File: src/rtl/avmm_stream_bridge_if.sv
// avalon_mm_if: Avalon-MM register bus between one master and one slave.
//   address[3:0]    word address (master -> slave)
//   write           write strobe (master -> slave)
//   writedata[31:0] write data (master -> slave)
//   read            read strobe (master -> slave)
//   waitrequest     slave stall; master holds address/writedata while high
//   readdata[31:0]  read response data (slave -> master)
//   readdatavalid   one-cycle pulse qualifying readdata (slave -> master)
interface avalon_mm_if;
  logic [3:0]  address;
  logic        write;
  logic [31:0] writedata;
  logic        read;
  logic        waitrequest;
  logic [31:0] readdata;
  logic        readdatavalid;

  modport master (
    output address, write, writedata, read,
    input  waitrequest, readdata, readdatavalid
  );

  modport slave (
    input  address, write, writedata, read,
    output waitrequest, readdata, readdatavalid
  );
endinterface

File: src/rtl/avmm_stream_bridge.sv
// avmm_stream_bridge: Avalon-MM slave that pushes words written to DATA into
// a show-ahead FIFO, which drains to a valid/ready stream.
//   clk_i        single clock
//   rst_n_i      asynchronous active-low reset
//   csr_if       Avalon-MM slave port (DATA/STATUS/CONTROL/SCRATCH/TX_COUNT)
//   out_data_o   FIFO head word (0 while empty)
//   out_valid_o  head word valid (enable & !empty)
//   out_ready_i  downstream accepts the head word
// Register map: 0x0 DATA (W), 0x1 STATUS (RO), 0x2 CONTROL (RW),
// 0x3 SCRATCH (RW), 0x4 TX_COUNT (RO), 0x5..0xF read 0 / writes ignored.
module avmm_stream_bridge #(
  parameter int FIFO_DEPTH   = 16,
  parameter bit RESET_ENABLE = 1'b0
) (
  input  logic        clk_i,
  input  logic        rst_n_i,
  avalon_mm_if.slave  csr_if,
  output logic [31:0] out_data_o,
  output logic        out_valid_o,
  input  logic        out_ready_i
);

  localparam int         AW      = (FIFO_DEPTH > 1) ? $clog2(FIFO_DEPTH) : 1;
  localparam logic [8:0] DEPTH_C = 9'(FIFO_DEPTH);

  logic [31:0]   r_mem [FIFO_DEPTH];
  logic [AW-1:0] r_wptr;
  logic [AW-1:0] r_rptr;
  logic [8:0]    r_count;
  logic          r_enable;
  logic [31:0]   r_scratch;
  logic [31:0]   r_tx_count;
  logic [31:0]   r_rdata;
  logic          r_rdvalid;

  logic          w_full;
  logic          w_empty;
  logic          w_data_wr;
  logic          w_push;
  logic          w_pop;
  logic          w_ctrl_wr;
  logic          w_flush;
  logic          w_rd_acc;
  logic [31:0]   w_rd_mux;

  // full/empty come from the registered count only, so waitrequest never
  // depends combinationally on out_ready_i.
  assign w_full    = (r_count == DEPTH_C);
  assign w_empty   = (r_count == 9'd0);

  assign w_data_wr = csr_if.write & (csr_if.address == 4'h0);
  assign w_push    = w_data_wr & ~w_full;
  assign w_ctrl_wr = csr_if.write & (csr_if.address == 4'h2);
  assign w_flush   = w_ctrl_wr & csr_if.writedata[1];
  // A read issued together with a write is dropped.
  assign w_rd_acc  = csr_if.read & ~csr_if.write;

  assign csr_if.waitrequest   = w_data_wr & w_full;
  assign csr_if.readdata      = r_rdata;
  assign csr_if.readdatavalid = r_rdvalid;

  assign out_valid_o = r_enable & ~w_empty;
  assign w_pop       = out_valid_o & out_ready_i;
  // Memory is not reset; masking on empty keeps the output at 0 after reset.
  assign out_data_o  = w_empty ? 32'd0 : r_mem[r_rptr];

  always_comb begin
    w_rd_mux = 32'd0;
    case (csr_if.address)
      4'h1:    w_rd_mux = {14'd0, w_full, w_empty, 7'd0, r_count};
      4'h2:    w_rd_mux = {31'd0, r_enable};
      4'h3:    w_rd_mux = r_scratch;
      4'h4:    w_rd_mux = r_tx_count;
      default: w_rd_mux = 32'd0;
    endcase
  end

  always_ff @(posedge clk_i) begin
    if (w_push) begin
      r_mem[r_wptr] <= csr_if.writedata;
    end
  end

  always_ff @(posedge clk_i or negedge rst_n_i) begin
    if (!rst_n_i) begin
      r_wptr     <= '0;
      r_rptr     <= '0;
      r_count    <= 9'd0;
      r_enable   <= RESET_ENABLE;
      r_scratch  <= 32'd0;
      r_tx_count <= 32'd0;
      r_rdata    <= 32'd0;
      r_rdvalid  <= 1'b0;
    end else begin
      // Flush wins over any pop in the same cycle; a flush cycle never
      // carries a push because the bus is busy with the CONTROL write.
      if (w_flush) begin
        r_wptr  <= '0;
        r_rptr  <= '0;
        r_count <= 9'd0;
      end else begin
        if (w_push) r_wptr <= r_wptr + 1'b1;
        if (w_pop)  r_rptr <= r_rptr + 1'b1;
        case ({w_push, w_pop})
          2'b10:   r_count <= r_count + 9'd1;
          2'b01:   r_count <= r_count - 9'd1;
          default: r_count <= r_count;
        endcase
      end

      if (w_pop) r_tx_count <= r_tx_count + 32'd1;

      if (w_ctrl_wr) r_enable <= csr_if.writedata[0];
      if (csr_if.write && (csr_if.address == 4'h3)) r_scratch <= csr_if.writedata;

      // Read response: one-cycle pulse, data forced to 0 when idle.
      r_rdvalid <= w_rd_acc;
      r_rdata   <= w_rd_acc ? w_rd_mux : 32'd0;
    end
  end

endmodule

File: src/flat_wrapper.sv
// flat-port wrapper written by rule: the top's interface ports become plain ports
module avmm_stream_bridge_flat 
#(
  parameter int FIFO_DEPTH   = 16,
  parameter bit RESET_ENABLE = 1'b0
)
  (clk_i, rst_n_i, out_data_o, out_valid_o, out_ready_i, csr_if_address, csr_if_write, csr_if_writedata, csr_if_read, csr_if_waitrequest, csr_if_readdata, csr_if_readdatavalid);
  avalon_mm_if csr_if_i ();
  input  logic clk_i;
  input  logic rst_n_i;
  output logic [31:0] out_data_o;
  output logic out_valid_o;
  input  logic out_ready_i;
  input wire logic [$bits(csr_if_i.address)-1:0] csr_if_address;
  input wire logic [$bits(csr_if_i.write)-1:0] csr_if_write;
  input wire logic [$bits(csr_if_i.writedata)-1:0] csr_if_writedata;
  input wire logic [$bits(csr_if_i.read)-1:0] csr_if_read;
  output wire logic [$bits(csr_if_i.waitrequest)-1:0] csr_if_waitrequest;
  output wire logic [$bits(csr_if_i.readdata)-1:0] csr_if_readdata;
  output wire logic [$bits(csr_if_i.readdatavalid)-1:0] csr_if_readdatavalid;
  assign csr_if_i.address = csr_if_address;
  assign csr_if_i.write = csr_if_write;
  assign csr_if_i.writedata = csr_if_writedata;
  assign csr_if_i.read = csr_if_read;
  assign csr_if_waitrequest = csr_if_i.waitrequest;
  assign csr_if_readdata = csr_if_i.readdata;
  assign csr_if_readdatavalid = csr_if_i.readdatavalid;
  avmm_stream_bridge #(.FIFO_DEPTH(FIFO_DEPTH), .RESET_ENABLE(RESET_ENABLE)) u_core (.clk_i(clk_i), .rst_n_i(rst_n_i), .csr_if(csr_if_i), .out_data_o(out_data_o), .out_valid_o(out_valid_o), .out_ready_i(out_ready_i));
endmodule
File: config.mk
export PLATFORM = ihp-sg13g2
export DESIGN_NAME = avmm_stream_bridge_flat
export DESIGN_NICKNAME = d
export VERILOG_FILES = /design/src/rtl/avmm_stream_bridge_if.sv /design/src/rtl/avmm_stream_bridge.sv /design/src/flat_wrapper.sv
export SDC_FILE = /design/constraint.sdc
export NUM_CORES = 1
export LEC_CHECK = 0
export BUFFER_PORTS_ARGS = -buffer_cell sg13g2_buf_2
export CELL_PAD_IN_SITES_DETAIL_PLACEMENT = 2
export CELL_PAD_IN_SITES_GLOBAL_PLACEMENT = 2
export CORE_MARGIN = 25
export CORE_UTILIZATION = 51
export DETAILED_ROUTE_END_ITERATION = 8
export MAX_ROUTING_LAYER = Metal4
export PLACE_DENSITY_LB_ADDON = 0.1
export SLEW_MARGIN = 40
export SYNTH_ARGS = -nofsm -noshare
export SYNTH_HDL_FRONTEND = slang
export SYNTH_SLANG_ARGS = --single-unit
File: constraint.sdc
create_clock -name clk_i -period 3.3 [get_ports clk_i]
set_input_delay 0.66 -clock clk_i [delete_from_list [all_inputs] [get_ports clk_i]]
set_output_delay 0.66 -clock clk_i [all_outputs]
set_load 0.05 [all_outputs]
### After elaboration in Yosys (flattened, before gate mapping)

Memories as Yosys holds them, arrays and structs flattened.
Index checks and enable logic that the tools add are counted.

* bits in read-only memories: 0
* input bits: 41
* memories kept: 1
* bits in registers: 115
* memory bits (writable): 512
* word-level logic and storage cells: 49
* bits in latches: 0
* output and inout bits: 67

Memory list
* u_core.r_mem: depth 16, width 32, rd ports 1, clocked after memory_dff 0, wr ports 1, RTL line avmm_stream_bridge.sv:26 `logic [31:0] r_mem [FIFO_DEPTH];`

* shifts and indexed selects: 0
* reduce and logical (&&, ||, !) cells: 6
* magnitude comparators: 0
* $mul: 0
* muxes and demuxes: 11
* eq/ne operators: 7
* $add $sub $neg: 5
* divide/modulo/power cells: 0
* bitwise logic cells: 11

Operators by type and width (count)
* case mux 32 bit (4 select lines): 1
* 2-to-1 mux 32 bit: 2
* adder 32 x 1 -> 32 bit, second input constant: 1
* case mux 9 bit (2 select lines): 1
* 2-to-1 mux 4 bit: 4
* adder 9 x 1 -> 9 bit, second input constant: 1
* equality test 9 x 5 -> 1 bit, second input constant: 1
* zero test 9 bit: 1
* 2-to-1 mux 9 bit: 1
* subtractor 9 x 1 -> 9 bit, second input constant: 1
* adder 4 x 1 -> 4 bit, second input constant: 2
* bitwise AND 1 bit: 8
* equality test 4 x 2 -> 1 bit, second input constant: 2
* equality test 4 x 1 -> 1 bit, second input constant: 1
* equality test 4 x 3 -> 1 bit, second input constant: 1
* zero test 4 bit: 1
* nonzero test 2 bit: 2
* inverter 1 bit: 3
* nonzero test 3 bit: 1
* equality test 2 x 1 -> 1 bit, second input constant: 1
* equality test 2 bit, second input constant: 1
* 2-to-1 mux 1 bit: 2
* logical AND 1 bit: 1

### Depth between registers and ports, before layout

Gate-level depths: netlist (run 1).

* depth after elaboration: 7
* gate-level depth with buffers: 11
* gate-level depth less buffers: 5

### Worst setup path after synthesis (run 1)

No wires, ideal clock.

* kind: register to output
* from: register u_core.r_rptr[0]
* to: output port out_data_o[10]
* required time: 2640 ps
* cell stages (with the launch flop): 7
* path slack: 1165 ps
* arrival: 1475 ps
* path buffers: 3
* path through: dfrbpq_1 buf_1 buf_2 buf_1 mux4_1 a21oi_1 a221oi_1

* cells in the longest elaborated chain, start to end: 2

RTL lines
* start: declaration: RTL line avmm_stream_bridge.sv:28 `logic [AW-1:0] r_rptr;`
* start signal: assignment: RTL line avmm_stream_bridge.sv:103 `if (w_pop) r_rptr <= r_rptr + 1'b1;`
* memory read (16 x 32 bit)
* 2-to-1 mux 32 bit: RTL line avmm_stream_bridge.sv:65 `assign out_data_o = w_empty ? 32'd0 : r_mem[r_rptr];`
* end: declaration: RTL line flat_wrapper.sv:11 `output logic [31:0] out_data_o;`

No other way between the ends.

### Final worst setup path (run 1)

* from: register u_core.r_rptr[2]
* to: output port out_data_o[16]

Same word-level chain as after synthesis.

==> results of run 1 <==
==> worst register-to-register path, stage delays in order (launching register included) <==
cell,delay [ns]
dfrbpq_1,0.21
buf_1,0.14
nor4_2,0.29
nand3_1,0.35
and3_2,0.20
buf_1,0.15
nand3_1,0.09
buf_1,0.31
buf_1,0.39
mux2_1,0.25
==> how the worst max path moves through the flow <==
stage | endpoint | depth (start not counted)
final | out_data_o[16] | 8
after global routing | out_data_o[3] | 8
after global placement | u_core.r_mem[7][15] | 8
after floorplan | out_data_o[10] | 6
after CTS | out_data_o[10] | 7
after detailed placement | u_core.r_mem[7][15] | 8
==> per-layer routing <==
layer / track usage / vias up / wire length (microns) / share of wire
Metal5: - / - / 0 / 0
Metal1: - / 8894 / - / -
Metal2: 0.259 / 8609 / 61400 / 0.54
Metal4: 0.000212 / 0 / 1210 / 0.011
Metal3: 0.170 / 148 / 50400 / 0.45
==> logic make-up (layout without fill, tap and decap cells) <==
| family | Yosys count | in the layout |
|---|---|---|
| AOI/OAI and AO/OA | 115 | 115 |
| xor gates and xnor gates | 38 | 38 |
| buffers and inverters | 273 | 514 |
| DFF | 627 | 627 |
| muxes | 710 | 710 |
| other | 1 | 512 |
| and+or+nand+nor | 238 | 238 |
==> registers in the layout (all words and copies together) (netlist names) <==
name,cells
u_core.csr_if.readdatavalid,1
u_core.r_tx_count,32
u_core.r_scratch,32
u_core.r_rptr,4
u_core.r_count,9
u_core.r_wptr,4
u_core.r_mem,512
u_core.r_enable,1
u_core.csr_if.readdata,32
==> cell usage after synthesis (all sizes together) <==
master | n | share of area
a21o | 4 | 0.00095
a21oi | 39 | 0.0066
a221oi | 19 | 0.0051
a22oi | 38 | 0.0077
and2 | 29 | 0.0049
and3 | 6 | 0.0014
and4 | 4 | 0.0011
buf | 254 | 0.059
dfrbpq | 627 | 0.57
inv | 19 | 0.0019
mux2 | 574 | 0.19
mux4 | 136 | 0.097
nand2 | 28 | 0.0038
nand2b | 1 | 0.00017
nand3 | 25 | 0.0042
nand3b | 1 | 0.00024
nand4 | 16 | 0.0032
nor2 | 71 | 0.0096
nor2b | 20 | 0.0034
nor3 | 15 | 0.0031
nor4 | 18 | 0.0057
o21ai | 15 | 0.0025
or2 | 1 | 0.00017
or3 | 1 | 0.00024
or4 | 2 | 0.00054
tiehi | 1 | 0.00014
xnor2 | 26 | 0.0070
xor2 | 12 | 0.0032
==> power by group <==
group          internal [mW]  switching (mW)
Sequential              11.3           0.374
Clock                   4.31            2.26
Combinational           2.56            2.11
Total                   18.2            4.75
==> layout by cell type (no fill, tap or decap), drive strengths merged, types with 2 or more instances in the layout <==
cell    count
a22oi      38
dfrbpq    627
a21o        4
mux4      136
nor2b      20
nor3       15
and2       29
nor4       18
nand3      25
and4        4
buf       495
xnor2      26
a21oi      39
or4         2
nand2      28
and3        6
tiehi     512
nor2       71
nand4      16
o21ai      15
mux2      574
inv        19
xor2       12
a221oi     19
==> area by class of cell <==
type	count	area share
sequential	627	0.496
multi-input combinational	1101	0.317
clock buffer	98	0.0719
tie	512	0.0601
timing repair buffer	397	0.0528
inverter	19	0.00167
==> metrics by stage <==
step / hold slack [ns] / std cells / setup slack (ns)
after floorplan: 0.261 / 2513 / 1.16
after global placement: 0.272 / 2656 / 0.387
after detailed placement: 0.295 / 2656 / 0.331
after CTS: 0.300 / 2754 / 0.395
after global routing: 0.317 / 2754 / 0.281
final: 0.298 / 2754 / 0.472
==> flow_metrics.tcl, run 1 <==
set metrics [dict create \
    outcome "complete, but fails checks" \
    failed_checks "max-fanout violations" \
    fillCellCount 5335 \
    synth_compound_area_frac 0.0229 \
    cts_max_level 4 \
    synth_cells 2002 \
    worst_pin_slew_ns 0.929 \
    synth-xor-area-share 0.0103 \
    die-width_microns 374 \
    die_area_sq_um 140000 \
    die_height_microns 374 \
    final_area_sq_um 61900 \
    diodes 0 \
    numCtsBuffers 96 \
    grt_overflow 0 \
    critical-path-slowest-cell "a221oi_1" \
    num-nets-final 2795 \
    finalClockSkew_ns 0.00819 \
    clock-sinks 627 \
    coreArea_sq_um 104000 \
    ys_seq_elements 627 \
    rr_startpoint "u_core.r_count[1]" \
    grt_start_max_net_pins 17 \
    first_pass_iters 4 \
    drv_fanout 1 \
    synth_comb_area_leader "multiplexers" \
    syn_area_per_cell_sq_um 26.8 \
    slowest_delay_ns 0.30 \
    synth_mux_area_frac 0.291 \
    relSlewSlack 0.630 \
    timing.reg2reg.setup_slack_ns 0.78 \
    dpl.hpwl_mm 84.6 \
    final_util 0.595 \
    grt_pass1_wl_mm 167 \
    clock.fmax_mhz 354 \
    finalSetupViolations 0 \
    finalHoldViolCount 0 \
    hold_depth 1 \
    crit_path_end_kind "output port" \
    finalWirelength_mm 113 \
    dpl_cell_area_sq_um 57400 \
    finalSetupTns_ns 0 \
    worstPathMaxFanout 8 \
    area_growth_pct 15.3 \
    drive_gt1_frac 0.0969 \
    wire_per_inst_microns 41.0 \
    worstPathArrival_ns 2.17 \
    fin_crit_ns 2.83 \
    grt_usage 0.145 \
    cp_num_buf_inv 4 \
    setup.worst_path.start "u_core.r_rptr[2]" \
    initial_core_util 0.516 \
    path_cells "buf_1 -> buf_2 -> buf_2 -> mux4_1 -> nor2b_1 -> a21oi_1 -> a221oi_1 -> buf_2" \
    drtIter0Drc 746 \
    drv_slew 0 \
    ant_nets 0 \
    clk_path_buf_depth 3 \
    worstSetupPathType "register to output port" \
    finalPower_mw 22.9 \
    cp_top_family "buffers and inverters" \
    multi_input_area_sq_um 19600 \
    yosys_warnings 1 \
    ir_drop_mv 9.10 \
    n_tap_cell 0 \
    cts_hold_buf 0 \
    boundaryPins 108 \
    r2r_end "u_core.r_mem[5][30]" \
    ctsResizeCount 0 \
    ys_seq_area_frac 0.573 \
    routed_via_density 6.41 \
    cts_tree "built" \
    drc_errors 0 \
    synth_cell_type_count 35 \
    maxCapViolCount 0 \
    worstSkewPairLatency_ns 0.34 \
    io_buffers 107 \
    rr_worst_depth 9 \
    cts-root-buf "buf_16" \
    synth-simple-area-share 0.0418 \
    crit_top_cell "buf_2" \
    regArea_sq_um 30700 \
    postCtsSetupRepairBufs 0 \
    placementRows 85 \
    antenna_found_initial 0 \
    p_leak_nw 3010 \
    vias 17700 \
    path_clk_slew_ns 0.02 \
    whs_endpoint "u_core.r_tx_count[21]" \
    rsz0062_at_grt "false" \
    place.gp.congestion 0.587 \
    critPathLaunchType "register" \
    synthesis.area_sq_um 53600 \
    finalCritPeriodShare 0.857 \
    cp.required_ns 2.64 \
    hold_start "u_core.r_tx_count[21]" \
    power.density_nw_per_um2 370 \
    hp-class "register to register" \
    grt_pass1_vias 20000 \
]
Note: power is estimated with default switching activity, not from simulation.
==> run 2: changes to the inputs <==
--- a/config.mk
+++ b/config.mk
@@ -5,11 +5,12 @@
 export SDC_FILE = /design/constraint.sdc
 export NUM_CORES = 1
 export LEC_CHECK = 0
+export ABC_AREA = 1
 export BUFFER_PORTS_ARGS = -buffer_cell sg13g2_buf_2
 export CELL_PAD_IN_SITES_DETAIL_PLACEMENT = 2
 export CELL_PAD_IN_SITES_GLOBAL_PLACEMENT = 2
 export CORE_MARGIN = 25
-export CORE_UTILIZATION = 51
+export CORE_UTILIZATION = 45
 export DETAILED_ROUTE_END_ITERATION = 8
 export MAX_ROUTING_LAYER = Metal4
 export PLACE_DENSITY_LB_ADDON = 0.1
==> run 2 against run 1 <==
Net effect: the run still ends with max-fanout violations unresolved; via count rose by 39%; sequential share of layout area down 0.094 points; synthesized cell count is 56% higher; utilization down 5.1 points; die area rose by 8.2%; largest cell class unchanged; highest routed layer unchanged.
==> flow_metrics.tcl, run 2 <==
set metrics [dict create \
    outcome "complete, but fails checks" \
    failed_checks "max-fanout violations" \
    drtIter0Drc 1376 \
    finalHoldViolCount 0 \
    hold_depth 2 \
    yosys_warnings 1 \
    worstPathMaxFanout 8 \
    relSlewSlack 0.781 \
    synth-main-ff-cell "dfrbpq_1" \
    synthesis.area_sq_um 51800 \
    first_pass_iters 5 \
    regMostFlops "u_core.r_mem" \
    area_growth_pct 19.6 \
    initial_core_util 0.454 \
    wl_metal3_mm 58.3 \
    yosys-top-cells-count "nand2_1, o21ai_1, dfrbpq_1, buf_1, a21oi_1" \
    finalSetupTns_ns 0 \
    finalClockSkew_ns 0.00966 \
    diodes 0 \
    yosys.cell_count.top_type "nand2_1" \
    die_area_sq_um 152000 \
    numCtsBuffers 96 \
    path_clk_slew_ns 0.03 \
    drv_fanout 1 \
    synth-simple-area-share 0.149 \
    synth-xor-area-share 0.00616 \
    fin_crit_ns 3.14 \
    grt_pass1_wl_mm 210 \
    dpl.hpwl_mm 105 \
    metal2Wirelength_mm 77.6 \
    boundaryPins 108 \
    wire_per_inst_microns 34.9 \
    die_height_microns 389 \
    num-nets-final 4009 \
    cts_max_level 4 \
    drive_gt1_frac 0.0723 \
    power.density_nw_per_um2 359 \
    rr_worst_depth 12 \
    p_seq_frac 0.507 \
    synth_cells 3119 \
    finalPower_mw 22.3 \
    p_leak_nw 3500 \
    worstSetupPathType "register to output port" \
    worst_pin_slew_ns 0.550 \
    critPathLaunchType "register" \
    grt_usage 0.162 \
    rsz0062_at_grt "false" \
    ant_nets 0 \
    cp.required_ns 2.64 \
    place.gp.congestion 0.599 \
    placementRows 89 \
    io_buffers 107 \
    maxCapViolCount 0 \
    yosys.area.top_type "dfrbpq_1" \
    grt_pass1_vias 26600 \
    drv_slew 0 \
    crit_path_end_kind "output port" \
    layout_common_cells "nand2_1, o21ai_1, dfrbpq_1, tiehi, buf_1" \
    die-width_microns 389 \
    finalSetupViolations 0 \
    clock.fmax_mhz 318 \
    clock-sinks 627 \
    routed_via_density 6.17 \
    synth_cell_type_count 34 \
    grt_overflow 0 \
    clk_path_buf_depth 3 \
    grt_start_max_net_pins 17 \
    multi_input_area_sq_um 18000 \
    vias 24500 \
    switching_share 0.258 \
    p_clk_frac 0.299 \
    fillCellCount 6982 \
    coreArea_sq_um 114000 \
    antenna_found_initial 0 \
    ir_drop_mv 21.4 \
    layout_commonest_cell "nand2_1" \
    cts_hold_buf 0 \
    synth_mux_area_frac 0.00910 \
    n_tap_cell 0 \
    syn_area_per_cell_sq_um 16.6 \
    ys_seq_elements 627 \
    regArea_sq_um 30700 \
    synth_compound_area_frac 0.183 \
    largest_reg_flops 512 \
    worstPathArrival_ns 2.48 \
    cts-root-buf "buf_16" \
    yosys-top-cells-area "dfrbpq_1, o21ai_1, nand2_1" \
    p_int_mw 16.5 \
    finalHoldWorstSlack_ns 0.289 \
    pwr-share-comb 0.194 \
    drc_errors 0 \
    ys_seq_area_frac 0.593 \
    cts_tree "built" \
    finalCritPeriodShare 0.953 \
    synth_top_area_share 0.593 \
    finalWirelength_mm 138 \
    wl_metal4_mm 2.53 \
    hp-class "register to register" \
    synth_comb_area_leader "compound AO/OA/AOI/OAI gates" \
    worstSkewPairLatency_ns 0.35 \
    p_sw_mw 5.74 \
]
[run 2: cell types whose count changed in the layout (fill, tap and decap cells not counted), moves of 136 or more]
| cell | change |
|---|---|
| nand2_1 | +668 |
| mux4_1 | -136 |
| a21oi_1 | +183 |
| o21ai_1 | +638 |
| inv_1 | +148 |
| mux2_1 | -548 |
[run 2: cell type report]
type | instances | area share
Timing Repair Buffer | 520 | 0.0678
Clock buffer | 98 | 0.0717
Sequential cell | 627 | 0.496
Tie cell | 512 | 0.0599
Multi-Input combinational cell | 2039 | 0.290
Inverter | 172 | 0.0154
[run 2: critical path, stage by stage (launching register included)]
cell and delay, ns:
dfrbpq_1 0.24, inv_1 0.22, nor2_1 0.24, buf_1 0.29
buf_4 0.20, buf_1 0.21, a22oi_1 0.13, nand3_1 0.07
a21oi_1 0.07, nor3_1 0.23, buf_2 0.22
[run 2: routing by layer]
layer   share of wire  global-route usage  up-vias
Metal4          0.018             0.00276        0
Metal1              -                   -    12200
Metal3           0.42               0.177      331
Metal2           0.56               0.302    12000
Metal5              0                   -        -
[run 2: metrics by stage]
step	utilization	setup WS (ns)	std cells	cell area (sq um)
5_1_grt	0.544	0.00113	3968	62000
4_1_cts	0.544	0.0501	3968	62000
6_report	0.544	0.157	3968	62000
2_1_floorplan	-	1.05	3630	55500
3_3_place_gp	0.505	0.560	3869	57500
3_5_place_dp	0.505	0.457	3870	57500
[run 2: power by group through the flow]
stage          logic (mW)  registers, mW  clock network [mW]
6_report             4.32           11.3                6.65
3_5_place_dp         4.29           11.4                   0
3_3_place_gp         4.16           11.3                   0
2_1_floorplan        2.72           11.2                   0
4_1_cts              4.33           11.3                6.66
5_1_grt              4.77           11.3                6.94
[run 2: logic make-up (layout without fill, tap and decap cells)]
logic type | Yosys count | after routing
AND/OR/NAND/NOR | 987 | 987
other | 1 | 512
buffers and inverters | 452 | 790
flip-flops | 627 | 627
multiplexers | 26 | 26
AO/OA/AOI/OAI | 1004 | 1004
XOR/XNOR | 22 | 22
[run 2: worst paths after layout]
path	start	slack [ns]	to
max	u_core.r_rptr[0]	0.16	out_data_o[5]
max reg2reg	u_core.r_tx_count[0]	0.62	u_core.r_tx_count[30]
min in group asynchronous	rst_n_i	0.59	u_core.r_tx_count[25]
min	u_core.r_mem[9][5]	0.29	u_core.r_mem[9][5]
max in group asynchronous	rst_n_i	1.94	u_core.csr_if.readdata[20]
min reg2reg	u_core.r_mem[9][5]	0.29	u_core.r_mem[9][5]
[run 2: what timing repair did]
action	CTS	global route
gates resized for setup	0	5
endpoints found under the setup margin	0	3
setup buffers	0	0
==> run 3: changes to the inputs <==
--- a/config.mk
+++ b/config.mk
@@ -14,6 +14,7 @@
 export DETAILED_ROUTE_END_ITERATION = 8
 export MAX_ROUTING_LAYER = Metal4
 export PLACE_DENSITY_LB_ADDON = 0.1
+export RECOVER_POWER = 25
 export SLEW_MARGIN = 40
 export SYNTH_ARGS = -nofsm -noshare
 export SYNTH_HDL_FRONTEND = slang
==> run 3 against run 2 <==
Net effect: the run still ends with max-fanout violations unresolved; global-route usage unchanged; clock power hardly changed; combinational power is essentially flat; clock-buffer cell count did not move; worst hold slack got worse by 0.00083 ns; utilization fell by 0.078 points; sequential power hardly changed; final cell count is the same; power about the same; worst setup slack worse by 0.0092 ns; non-clock buffer count is the same.
==> flow_metrics.tcl, run 3 (same netlist as run 2, synthesis figures left out) <==
set metrics [dict create \
    outcome "complete, but fails checks" \
    failed_checks "max-fanout violations" \
    vias 24500 \
    grt_pass1_wl_mm 210 \
    hold_depth 2 \
    hp-class "register to register" \
    cts_tree "built" \
    dpl.hpwl_mm 105 \
    clock-sinks 627 \
    cp_num_buf_inv 5 \
    initial_core_util 0.454 \
    fin_crit_ns 3.15 \
    clk_path_buf_depth 3 \
    finalWirelength_mm 138 \
    grt_usage 0.162 \
    p_sw_mw 5.74 \
    layout_commonest_cell "nand2_1" \
    whs_endpoint "u_core.r_mem[9][16]" \
    final_area_sq_um 61900 \
    worst_pin_slew_ns 0.542 \
    r2r_end "u_core.r_tx_count[30]" \
    rr_startpoint "u_core.r_count[7]" \
    placementRows 89 \
    p_clk_frac 0.299 \
    power.density_nw_per_um2 360 \
    die_area_sq_um 152000 \
    num-nets-final 4009 \
    worstPathMaxFanout 8 \
    grt_start_max_net_pins 17 \
    timing.reg2reg.setup_slack_ns 0.39 \
    drv_slew 0 \
    crit_path_end_kind "output port" \
    p_int_mw 16.5 \
    cp.required_ns 2.64 \
    finalHoldViolCount 0 \
    drv_fanout 1 \
    finalSetupViolations 0 \
    finalSetupTns_ns 0 \
    wire_per_inst_microns 34.9 \
    slowest_delay_ns 0.29 \
    boundaryPins 108 \
    drtIter0Drc 1431 \
    pwr-share-comb 0.194 \
    cts_max_level 4 \
    cts-root-buf "buf_16" \
    place.gp.congestion 0.599 \
    ctsResizeCount 0 \
    first_pass_iters 5 \
    hold_start "u_core.r_mem[9][16]" \
    largest_reg_flops 512 \
    layout_common_cells "nand2_1, o21ai_1, dfrbpq_1, tiehi, buf_1" \
    metal2Wirelength_mm 77.6 \
    rr_worst_depth 14 \
    ant_nets 0 \
    worstSetupPathType "register to output port" \
    dpl_cell_area_sq_um 57500 \
    worstSkewPairLatency_ns 0.35 \
    rsz0062_at_grt "false" \
    numCtsBuffers 96 \
    antenna_found_initial 0 \
    postCtsSetupRepairBufs 0 \
    die_height_microns 389 \
    clock.fmax_mhz 317 \
    finalClockSkew_ns 0.00941 \
    critPathLaunchType "register" \
    cts_hold_buf 0 \
    drive_gt1_frac 0.0620 \
    grt_pass1_vias 26600 \
    wl_metal4_mm 2.49 \
    finalCritPeriodShare 0.955 \
    relSlewSlack 0.784 \
    n_tap_cell 0 \
    regMostFlops "u_core.r_mem" \
    die-width_microns 389 \
    wl_metal3_mm 58.3 \
    diodes 0 \
    ir_drop_mv 21.4 \
    crit_top_cell "buf_1" \
    routed_via_density 6.18 \
    path_cells "inv_1 -> nor2_1 -> buf_1 -> buf_4 -> buf_1 -> a22oi_1 -> nand3_1 -> a21oi_1 -> nor3_1 -> buf_2" \
    coreArea_sq_um 114000 \
    p_leak_nw 3500 \
    grt_overflow 0 \
    cp_top_family "buffers and inverters" \
    worstPathArrival_ns 2.49 \
    io_buffers 107 \
    switching_share 0.258 \
    drc_errors 0 \
    maxCapViolCount 0 \
    critical-path-slowest-cell "buf_1" \
    fillCellCount 6996 \
    p_seq_frac 0.507 \
    path_clk_slew_ns 0.03 \
    area_growth_pct 19.5 \
]
==> run 3: cell types whose count changed in the layout (fill, tap and decap cells not counted) <==
cell,delta
nor3_2,-1
nand2_2,-3
nor2_2,-2
buf_1,+35
buf_2,-35
nor3_1,+1
nor2_1,+2
nand2_1,+3
==> run 3: power by group through the flow <==
stage               clock network [mW]  logic (mW)  registers [mW]
floorplan                            0        2.72            11.2
global placement                     0        4.16            11.3
detailed placement                   0        4.29            11.4
CTS                               6.66        4.33            11.3
global route                      6.94        4.77            11.3
finish                            6.64        4.32            11.3
==> run 3: area by class of cell <==
cell class	count	area, sq um	share of cell area
Tie cell	512	3720	0.0600
Timing Repair Buffer	520	4140	0.0668
Multi-Input combinational cell	2039	17900	0.290
Inverter	172	953	0.0154
Clock buffer	98	4450	0.0718
Sequential cell	627	30700	0.496
==> run 3: worst max path at each step <==
stage | start | end | slack (ns) | cells after the start
global route | u_core.r_rptr[2] | out_data_o[9] | 0.001 | 9
global placement | out_ready_i | u_core.r_tx_count[30] | 0.56 | 11
floorplan | u_core.r_rptr[0] | out_data_o[12] | 1.05 | 8
CTS | u_core.r_rptr[1] | out_data_o[1] | 0.05 | 10
detailed placement | csr_if_address[2] | u_core.r_mem[8][20] | 0.46 | 11
finish | u_core.r_rptr[0] | out_data_o[5] | 0.15 | 10
==> run 3: layer usage <==
| layer | GRT usage | share of wire |
|---|---|---|
| Metal2 | 0.302 | 0.56 |
| Metal3 | 0.177 | 0.42 |
| Metal4 | 0.00276 | 0.018 |
| Metal5 | - | 0 |
==> run 3: worst reg2reg max path: cells and delay by family (launching register included) <==
| kind | cells | stage delay, ns |
|---|---|---|
| AND/OR/NAND/NOR | 14 | 2.56 |
| flip-flops | 1 | 0.25 |
==> run 3: through the flow <==
step | setup slack [ns] | hold slack, ns | std cells | power (mW) | util
floorplan | 1.05 | 0.261 | 3630 | 13.9 | -
global placement | 0.560 | 0.275 | 3869 | 15.5 | 0.505
detailed placement | 0.457 | 0.280 | 3870 | 15.6 | 0.505
CTS | 0.0501 | 0.289 | 3968 | 22.3 | 0.544
global route | 0.00113 | 0.300 | 3968 | 23.0 | 0.543
finish | 0.147 | 0.288 | 3968 | 22.3 | 0.543
